## src/rtl/if_id_ex_pipe_if.sv

```systemverilog
// Bundle between the front-end pipeline registers and their surroundings.
// The slave side is the pipeline itself. The master side holds the hazard unit, instruction memory and debug bus.
interface if_id_ex_pipe_if #(
    parameter int CNT_W = 16
);
    // There is no valid/ready handshake here. Controls are sampled on every rising edge while run=1.
    // validD and validE mark whether a stage holds a real instruction or a bubble.
    // instr must be the memory word at pc within the same cycle.
    logic             run;
    logic             fStall;
    logic             dStall;
    logic             eFlush;
    logic             pcSrc;
    logic [31:0]      pcTarget;
    logic [31:0]      instr;
    logic [31:0]      pc;
    logic [31:0]      IR;
    logic [31:0]      pcD;
    logic             validD;
    logic [31:0]      IR3;
    logic [31:0]      pcE;
    logic             validE;
    logic [CNT_W-1:0] stallCnt;
    logic [CNT_W-1:0] flushCnt;

    modport master (
        output run, fStall, dStall, eFlush, pcSrc, pcTarget, instr,
        input  pc, IR, pcD, validD, IR3, pcE, validE, stallCnt, flushCnt
    );

    modport slave (
        input  run, fStall, dStall, eFlush, pcSrc, pcTarget, instr,
        output pc, IR, pcD, validD, IR3, pcE, validE, stallCnt, flushCnt
    );
endinterface

```

## src/rtl/if_id_ex_pipe.sv

```systemverilog
// Front-end state of the 5-stage RV32 core: the PC register, the IF/ID register and the ID/EX register.
// It also keeps saturating stall and flush counters for the debug bus.
module if_id_ex_pipe #(
    parameter logic [31:0] PC_RESET = 32'h0000_3000,
    parameter logic [31:0] NOP      = 32'h0000_0013,
    parameter int          CNT_W    = 16
) (
    input logic            clk,
    input logic            rst,
    if_id_ex_pipe_if.slave bus
);

    logic [31:0]      pc_q, pc_d;
    logic [31:0]      ir_q, ir_d;
    logic [31:0]      pcd_q, pcd_d;
    logic             vd_q, vd_d;
    logic [31:0]      ir3_q, ir3_d;
    logic [31:0]      pce_q, pce_d;
    logic             ve_q, ve_d;
    logic [CNT_W-1:0] stall_cnt_q, stall_cnt_d;
    logic [CNT_W-1:0] flush_cnt_q, flush_cnt_d;

    always_comb begin
        pc_d        = pc_q;
        ir_d        = ir_q;
        pcd_d       = pcd_q;
        vd_d        = vd_q;
        ir3_d       = ir3_q;
        pce_d       = pce_q;
        ve_d        = ve_q;
        stall_cnt_d = stall_cnt_q;
        flush_cnt_d = flush_cnt_q;

        if (bus.run) begin
            // A redirect overrides fStall, because the held fetch is on the wrong path.
            if (bus.pcSrc)       pc_d = bus.pcTarget;
            else if (!bus.fStall) pc_d = pc_q + 32'd4;

            if (bus.pcSrc) begin
                ir_d = NOP;
                vd_d = 1'b0;
            end else if (!bus.dStall) begin
                ir_d  = bus.instr;
                pcd_d = pc_q;
                vd_d  = 1'b1;
            end

            if (bus.eFlush || bus.pcSrc) begin
                ir3_d = NOP;
                ve_d  = 1'b0;
            end else begin
                ir3_d = ir_q;
                pce_d = pcd_q;
                ve_d  = vd_q;
            end

            if (bus.dStall && !(&stall_cnt_q)) stall_cnt_d = stall_cnt_q + 1'b1;
            if (bus.eFlush && !(&flush_cnt_q)) flush_cnt_d = flush_cnt_q + 1'b1;
        end
    end

    always_ff @(posedge clk) begin
        if (rst) begin
            pc_q        <= PC_RESET;
            ir_q        <= NOP;
            pcd_q       <= '0;
            vd_q        <= 1'b0;
            ir3_q       <= NOP;
            pce_q       <= '0;
            ve_q        <= 1'b0;
            stall_cnt_q <= '0;
            flush_cnt_q <= '0;
        end else begin
            pc_q        <= pc_d;
            ir_q        <= ir_d;
            pcd_q       <= pcd_d;
            vd_q        <= vd_d;
            ir3_q       <= ir3_d;
            pce_q       <= pce_d;
            ve_q        <= ve_d;
            stall_cnt_q <= stall_cnt_d;
            flush_cnt_q <= flush_cnt_d;
        end
    end

    assign bus.pc       = pc_q;
    assign bus.IR       = ir_q;
    assign bus.pcD      = pcd_q;
    assign bus.validD   = vd_q;
    assign bus.IR3      = ir3_q;
    assign bus.pcE      = pce_q;
    assign bus.validE   = ve_q;
    assign bus.stallCnt = stall_cnt_q;
    assign bus.flushCnt = flush_cnt_q;

endmodule

```

## src/flat_wrapper.sv

```systemverilog
// flat-port wrapper written by rule: the top's interface ports become plain ports
module if_id_ex_pipe_flat 
#(
    parameter logic [31:0] PC_RESET = 32'h0000_3000,
    parameter logic [31:0] NOP      = 32'h0000_0013,
    parameter int          CNT_W    = 16
)
  (clk, rst, bus_run, bus_fStall, bus_dStall, bus_eFlush, bus_pcSrc, bus_pcTarget, bus_instr, bus_pc, bus_IR, bus_pcD, bus_validD, bus_IR3, bus_pcE, bus_validE, bus_stallCnt, bus_flushCnt);
  if_id_ex_pipe_if #(.CNT_W(CNT_W)) bus_i ();
  input logic clk;
  input logic rst;
  input wire logic [$bits(bus_i.run)-1:0] bus_run;
  input wire logic [$bits(bus_i.fStall)-1:0] bus_fStall;
  input wire logic [$bits(bus_i.dStall)-1:0] bus_dStall;
  input wire logic [$bits(bus_i.eFlush)-1:0] bus_eFlush;
  input wire logic [$bits(bus_i.pcSrc)-1:0] bus_pcSrc;
  input wire logic [$bits(bus_i.pcTarget)-1:0] bus_pcTarget;
  input wire logic [$bits(bus_i.instr)-1:0] bus_instr;
  output wire logic [$bits(bus_i.pc)-1:0] bus_pc;
  output wire logic [$bits(bus_i.IR)-1:0] bus_IR;
  output wire logic [$bits(bus_i.pcD)-1:0] bus_pcD;
  output wire logic [$bits(bus_i.validD)-1:0] bus_validD;
  output wire logic [$bits(bus_i.IR3)-1:0] bus_IR3;
  output wire logic [$bits(bus_i.pcE)-1:0] bus_pcE;
  output wire logic [$bits(bus_i.validE)-1:0] bus_validE;
  output wire logic [$bits(bus_i.stallCnt)-1:0] bus_stallCnt;
  output wire logic [$bits(bus_i.flushCnt)-1:0] bus_flushCnt;
  assign bus_i.run = bus_run;
  assign bus_i.fStall = bus_fStall;
  assign bus_i.dStall = bus_dStall;
  assign bus_i.eFlush = bus_eFlush;
  assign bus_i.pcSrc = bus_pcSrc;
  assign bus_i.pcTarget = bus_pcTarget;
  assign bus_i.instr = bus_instr;
  assign bus_pc = bus_i.pc;
  assign bus_IR = bus_i.IR;
  assign bus_pcD = bus_i.pcD;
  assign bus_validD = bus_i.validD;
  assign bus_IR3 = bus_i.IR3;
  assign bus_pcE = bus_i.pcE;
  assign bus_validE = bus_i.validE;
  assign bus_stallCnt = bus_i.stallCnt;
  assign bus_flushCnt = bus_i.flushCnt;
  if_id_ex_pipe #(.PC_RESET(PC_RESET), .NOP(NOP), .CNT_W(CNT_W)) u_core (.clk(clk), .rst(rst), .bus(bus_i));
endmodule
```

## config.mk

```make
export PLATFORM = asap7
export DESIGN_NAME = if_id_ex_pipe_flat
export DESIGN_NICKNAME = d
export VERILOG_FILES = /design/src/rtl/if_id_ex_pipe_if.sv /design/src/rtl/if_id_ex_pipe.sv /design/src/flat_wrapper.sv
export SDC_FILE = /design/constraint.sdc
export NUM_CORES = 1
export LEC_CHECK = 0
export ABC_AREA = 1
export BUFFER_PORTS_ARGS = -buffer_cell BUFx2_ASAP7_75t_R
export CAP_MARGIN = 20
export CELL_PAD_IN_SITES_DETAIL_PLACEMENT = 1
export CELL_PAD_IN_SITES_GLOBAL_PLACEMENT = 1
export CORE_MARGIN = 1
export CORE_UTILIZATION = 38
export CORNER = BC
export DETAILED_ROUTE_END_ITERATION = 12
export HOLD_SLACK_MARGIN = 5.0
export MAX_ROUTING_LAYER = M5
export PLACE_DENSITY_LB_ADDON = 0.1
export SYNTH_ARGS = -nofsm -noshare
export SYNTH_HDL_FRONTEND = slang
export SYNTH_SLANG_ARGS = --single-unit
```

## constraint.sdc

```tcl
# times in ps, capacitances in fF
create_clock -name clk -period 190 [get_ports clk]
set_input_delay 19 -clock clk [delete_from_list [all_inputs] [get_ports clk]]
set_output_delay 19 -clock clk [all_outputs]
set_load 2 [all_outputs]
```

======== Word-level counts from Yosys, hierarchy flattened ========
Index checks and enable logic that the tools add are counted.
storage, ports and cells
  flip-flop bits (word level) ............. 194
  bits of input ports ..................... 71
  output and inout port bits .............. 194
operators by class
  $add $sub $neg .......................... 3
  equal/unequal tests ..................... 2
  multiplexer cells ....................... 8
  bitwise gates (word level) .............. 3
  reductions and logical operators ........ 13
operators with widths
  operator                                        count
  two-way mux 32 bit                              5
  adder 16 x 1 -> 16 bit (second input constant)  2
  adder 32 x 3 -> 32 bit (second input constant)  1
  AND reduction 16 bit                            2
  AND reduction 2 bit                             5
  != test 2 x 1 -> 1 bit (second input constant)  2
  two-way mux 1 bit                               3
  inverter 1 bit                                  3
  AND reduction 3 bit                             1
  logical AND 1 bit                               2
  logical NOT 1 bit                               2
  logical OR 1 bit                                1

======== Longest topological paths before layout ========
Gate-level depths: netlist (run 1).
  word-level depth ........................ 4
  gate-level depth with buffers ........... 11
  depth with buffers taken out ............ 10

======== Worst setup path after synthesis (run 1) ========
No wires, ideal clock.
  path type ............................... reg2reg
  start point ............................. reg u_core.pc_q[3], in the netlist u_core.bus.pc[3]
  end point ............................... reg u_core.pc_q[26], in the netlist u_core.bus.pc[26]
  library setup time ...................... 13.9 ps
  arrival time ............................ 172.1 ps
  path slack .............................. 4.0 ps
  cell stages (with the launch flop) ...... 9
  path buffers ............................ 0
  clock period less this slack ............ 186.0 ps
  path through ............................ DFFHQNx1 > NOR2x2 > NAND2x2 > NOR2x2 > AND2x4 > NAND2x2 > AND2x4 > OAI21x1 > AOI21x1
between the ends
  longest elaborated chain between the ends .. 3
ends and longest elaborated chain
  item                    RTL line             source
  start, declared         if_id_ex_pipe.sv:13  logic [31:0] pc_q, pc_d;
  start signal, assigned  if_id_ex_pipe.sv:74  pc_q <= pc_d;
  adder 32 x 3 -> 32 bit  if_id_ex_pipe.sv:37  else if (!bus.fStall) pc_d = pc_q + 32'd4;
  two-way mux 32 bit      if_id_ex_pipe.sv:37
  two-way mux 32 bit      if_id_ex_pipe.sv:36  if (bus.pcSrc) pc_d = bus.pcTarget;
No other way between the ends. The select of a mux whose other input is x is not followed.
A chain may end at the register's enable or synchronous reset.

======== Worst setup path in the final report (run 1) ========
  start point ............................. reg u_core.pc_q[14], in the netlist u_core.bus.pc[14]
  end point ............................... reg u_core.pc_q[26], in the netlist u_core.bus.pc[26]
The elaborated chain is that of the path after synthesis.

==> results.cfg, run 1 <==
[final_layout]
n_antenna_cell = 0
nets = 1755
n_fill_cell = 2764
final_util = 0.524
layout-drive-gt1-share = 0.523
area_growth_pct = 36.5

[routing]
vias = 11677
dr.pass1.iters = 4
drc = 0
antenna_left = 0
drt_wl_total_um = 3900
wl_per_cell_um = 2.12
drtIter0Drc = 173
vias_per_cell = 6.35

[setup_path]
crit_start = u_core.bus.pc[14]$_SDFFE_PP0P_
reg2reg_depth = 9
cp.arrival_ps = 237
endpoint = u_core.bus.pc[26]$_SDFFE_PP0P_
worstSetupPathType = reg -> reg
r2r_setup_slack_ps = 5
required_ps = 242
cp-end-kind = flip-flop
regToRegEndpoint = u_core.bus.pc[26]$_SDFFE_PP0P_
crit_path_max_fanout = 3
critPathLaunchType = flip-flop
regToRegStartpoint = u_core.bus.pc[14]$_SDFFE_PP0P_

[synthesis]
syn_nets = 1221
yosysTopAreaCell = DFFHQNx1
ys_seq_area_frac = 0.398
ys_warn_count = 1
syn_area_per_cell_um2 = 0.123
ys.flop_type = DFFHQNx1
synth_cells = 1150
synth_area_um2 = 142
ys_ff_latch = 194
synthDistinctLibCells = 35
synth_area_leaders = DFFHQNx1 (40%), NAND2x1 (7.5%), OA21x2 (6.8%)
synthArstFlopShare = 0
synth_top_cell_area_share = 0.398

[clock_network]
cts-htree-levels = 4
cts-root-buf = BUFx4
cts_made_buffers = 17
path_clk_slew_ps = 18
cts_tree = done
clock_latency_ps = 65
cts_buffer_depth = 2
numClockSinks = 194

[floorplanning]
dieArea_um2 = 455
initial_core_util = 0.384
die_w_um = 21.3
core_area_um2 = 370
rows = 71
io_pins = 265
die_y_um = 21.3

[pwr]
p_per_area_nw_per_um2 = 19800
p_leak_uw = 0.128
ir_drop_v = 0.00722

[place]
hpwlAfterDp_um = 2860
gp_congestion = 0.582
portBuffers = 264

[min_path]
hp-class = in -> reg

[timing]
holdWs_ps = 8.39
tns_ps = 0
skew_ps = 5.33
setup_viol = 0
final-max-slew-violation-count = 0
slew_headroom = 0.726
hold_viol_final = 0
min_period_ps = 185
tightest_slew_ps = 87.8
rsz0062_at_grt = yes
period_share = 0.973
max_freq_ghz = 5.41

[grt]
grt_usage = 0.134
grt_pass1_wl_um = 5970
grt_overflow_total = 0
grt_max_degree = 48
grt_pass1_vias = 11282

[run_status]
status = finished, final reports clean

[run]
drv_cap = 0
## layout make-up
type	count	area (µm²)	area share
multi-input combinational	669	70.7	0.365
sequential	194	56.6	0.292
timing repair buffer	576	44.5	0.230
inverter	226	10.3	0.0530
clock buffer	26	6.21	0.0320
tap	142	4.14	0.0214
clock inverter	6	1.30	0.00670
## power by group
group,switching (µW),internal (µW),total (µW)
logic,293,301,594
registers,30.9,1610,1640
clock network,638,964,1600
## state kept, by name, indices dropped and copies added (netlist names)
register             count
u_core.bus.IR           32
u_core.bus.validE        1
u_core.bus.flushCnt     16
u_core.bus.IR3          32
u_core.bus.validD        1
u_core.bus.pc           32
u_core.bus.pcE          32
u_core.bus.stallCnt     16
u_core.bus.pcD          32
## Yosys cell counts (2+ instances only)
| cell type | number |
|---|---|
| AO32x1 | 2 |
| NAND2x1 | 122 |
| AND4x1 | 5 |
| NOR2x2 | 7 |
| NOR3x1 | 5 |
| AND3x1 | 10 |
| INVx2 | 13 |
| BUFx3 | 5 |
| OAI21x1 | 44 |
| NOR2x1 | 76 |
| XOR2x1 | 2 |
| NAND3x1 | 5 |
| OA211x2 | 36 |
| DFFHQNx1 | 194 |
| AOI211x1 | 3 |
| AO22x1 | 65 |
| AND2x2 | 86 |
| INVx1 | 210 |
| NAND2x2 | 12 |
| AOI21x1 | 49 |
| INVx3 | 2 |
| BUFx6f | 2 |
| BUFx2 | 53 |
| AOI221x1 | 3 |
| OA21x2 | 95 |
| OR4x1 | 5 |
| AND2x4 | 2 |
| XOR2x2 | 8 |
| AO21x1 | 23 |
## cell families (layout without fill, tap and decap cells)
kind of cell           Yosys count  count (layout)  synth area share
flip-flops                     194             194             0.398
AND/OR/NAND/NOR                338             338             0.225
AO/OA/AOI/OAI                  321             321             0.260
XOR/XNOR                        10              10            0.0115
buffers and inverters          287             834             0.105
## how the worst min path moves through the flow
stage	start	cells after the start	endpoint
finish	bus_pcTarget[27]	6	u_core.bus.pc[27]$_SDFFE_PP0P_
global route	bus_pcTarget[27]	6	u_core.bus.pc[27]$_SDFFE_PP0P_
CTS	bus_pcTarget[16]	6	u_core.bus.pc[16]$_SDFFE_PP0P_
detailed placement	bus_pcTarget[0]	2	u_core.bus.pc[0]$_SDFFE_PP0P_
global placement	bus_pcTarget[0]	2	u_core.bus.pc[0]$_SDFFE_PP0P_
floorplan	bus_pcTarget[13]	2	u_core.bus.pc[13]$_SDFFE_PP1P_
## critical path: stages, from the launching register on
cell	delay, ps
DFFHQNx1	46
BUFx3	17
NOR2x1	13
NAND2x1	14
NOR2x1	17
AND2x4	22
NAND2x2	9
AND2x4	14
OAI21x1	7
AOI21x1	9
## layer usage
layer	wire length, µm	GRT usage	up-vias
M2	1730	0.253	6291
M1	-	-	4718
M7	0	-	-
M4	255	0.0279	164
M5	149	0.0274	0
M6	0	-	0
M3	1760	0.197	504
## cells in the final DEF, fill, tap and decap left out, drive strengths merged, types with 36 or more instances in the layout
master	count
BUF	602
AOI21	49
DFFHQN	194
AO22	65
NAND2	134
INV	229
AND2	88
OA21	95
OA211	36
NOR2	83
OAI21	44
## through the flow
step           instances  setup slack [ps]  area (µm²)  total power (µW)
2_1_floorplan       1150              3.99         142              2010
3_3_place_gp        1584              6.69         169              2180
3_5_place_dp        1584              3.30         169              2180
4_1_cts             1825             0.252         192              3850
5_1_grt             1839             -2.76         194              3930
6_report            1839              5.06         194              3830
## repair_timing
action                     CTS  global route
cloned                       0             0
hold buffers               207             1
pin swaps                    1             9
hold endpoints to repair    84             1
setup endpoints to repair    3            20
gates resized for setup      2            12
setup buffers                2            13
(Power assumes the default switching activity.)
==> inputs of run 2 (changes only) <==
- CORE_MARGIN: 1 -> not set
- CORE_UTILIZATION: 38 -> 42
- clock period: 190 -> 210 ps (I/O delays scaled with it)
==> run 2 against run 1 <==
Net effect:
- utilization grew 3.7 points
- first-iteration DRC count grew 13%
- power shrank 14%
==> results.cfg, run 2 (synthesis gave the netlist of run 1 again) <==
[floorplanning]
io_pins = 265
dieArea_um2 = 416
die_y_um = 20.4
die_w_um = 20.4
core_area_um2 = 332
initial_core_util = 0.428
rows = 67

[final_layout]
n_fill_cell = 2517
n_antenna_cell = 0
final_util = 0.562
nets = 1687
final_cell_mix = BUFx2 (469), INVx1 (209), DFFHQNx1 (191)
layout_commonest_cell = BUFx2
layout-drive-gt1-share = 0.497
area_growth_pct = 31.4

[clock_network]
cts-root-buf = BUFx4
clock_latency_ps = 65
cts_buffer_depth = 2
cts_tree = done
path_clk_slew_ps = 15
numClockSinks = 194
cts-htree-levels = 4
cts_made_buffers = 17

[setup_path]
crit_path_max_fanout = 4
cp-end-kind = flip-flop
cp_slowest_cell = DFFHQNx1
crit_chain = NOR2x1, NAND2x1, NOR2x1, AND2x2, AND2x2, OAI21x1, NAND2x1, AOI21x1, BUFx2
critPathLaunchType = flip-flop
required_ps = 269
crit_path_max_incr_delay_ps = 53
cp.arrival_ps = 261
worstSetupPathType = reg -> reg
crit_family = simple AND/OR/NAND/NOR gates
cp_num_buf_inv = 1

[grt]
grt_pass1_vias = 11201
grt_overflow_total = 0
grt_usage = 0.141
grt_max_degree = 49
grt_pass1_wl_um = 5710

[routing]
drt_wl_total_um = 3720
wl_per_cell_um = 2.11
m4_length_um = 269
dr.pass1.iters = 4
dr_wl_m3_um = 1680
vias = 11483
vias_per_cell = 6.51
drc = 0
wl_m2_um = 1590
antenna_left = 0
drtIter0Drc = 196

[timing]
rsz0062_at_grt = no
setup_viol = 0
period_share = 0.963
min_period_ps = 202
tightest_slew_ps = 99.3
max_freq_ghz = 4.95
final-max-slew-violation-count = 0
slew_headroom = 0.690
tns_ps = 0
hold_viol_final = 0
skew_ps = 4.49

[pwr]
ir_drop_v = 0.00617
p_leak_uw = 0.119
p_per_area_nw_per_um2 = 17700

[min_path]
hp-class = in -> reg

[run]
drv_cap = 0

[run_status]
status = finished, final reports clean

[place]
gp_congestion = 0.595
portBuffers = 264
hpwlAfterDp_um = 2680
## run 2: cell count changes in the layout (fill, tap and decap cells not counted), sizes merged
cell,previous run,this run
CKINVDC,3,5
INV,229,232
BUF,602,529
## run 2: worst paths after layout
kind,start,end,slack [ps],cells past startpoint
worst max register to register,u_core.bus.pc[16]$_SDFFE_PP0P_,u_core.bus.pc[27]$_SDFFE_PP0P_,8,9
worst min register to register,u_core.bus.stallCnt[2]$_SDFFE_PP0P_,u_core.bus.stallCnt[2]$_SDFFE_PP0P_,40,1
worst max-delay path,u_core.bus.pc[16]$_SDFFE_PP0P_,u_core.bus.pc[27]$_SDFFE_PP0P_,8,9
worst min-delay path,bus_instr[19],u_core.bus.IR[19]$_SDFFE_PP0P_,8,5
## run 2: worst register-to-register path: cells and delay by family, from the launching register on
family                 cells  stage delay, ps
AO/OA/AOI/OAI              2              20
buffers and inverters      1              16
flip-flops                 1              53
AND/OR/NAND/NOR            6             109
## run 2: final cells by class
cell class                      count  area (µm²)  area share
Multi-Input combinational cell    669        70.5       0.378
Tap cell                          134        3.91      0.0209
Inverter                          226        10.2      0.0547
Timing Repair Buffer              508        38.1       0.204
Sequential cell                   194        56.6       0.304
Clock inverter                     11        2.22      0.0119
Clock buffer                       21        4.91      0.0263
## run 2: power by group
group	switching (µW)	internal (µW)	total, µW
Combinational	254	250	504
Sequential	32.5	1450	1490
Clock	596	715	1310
Total	882	2420	3300
## run 2: layer usage
metal	up-vias	GRT usage	share of wire
M4	177	0.0282	0.072
M2	6204	0.263	0.43
M5	0	0.0337	0.048
M1	4582	-	-
M3	520	0.206	0.45
M6	0	-	0
M7	-	-	0
## run 2: through the flow
stage | cell area, µm² | setup WS, ps | hold WS (ps) | total power [µW] | std cells
after floorplan | 142 | 24.0 | 25.3 | 1820 | 1150
after global routing | 187 | 0.369 | 5.18 | 3380 | 1763
final | 187 | 7.78 | 8.33 | 3300 | 1763
after CTS | 186 | 6.76 | 5.69 | 3320 | 1763
after global placement | 164 | 16.4 | 38.4 | 1950 | 1526
after detailed placement | 164 | 14.6 | 38.6 | 1950 | 1526
## run 2: repair_timing
item | in CTS | in global routing
hold buffers | 205 | 0
setup buffers | 0 | 0
resized for setup | 0 | 3
setup endpoints to repair | 0 | 6
endpoints found under the hold margin | 84 | 0
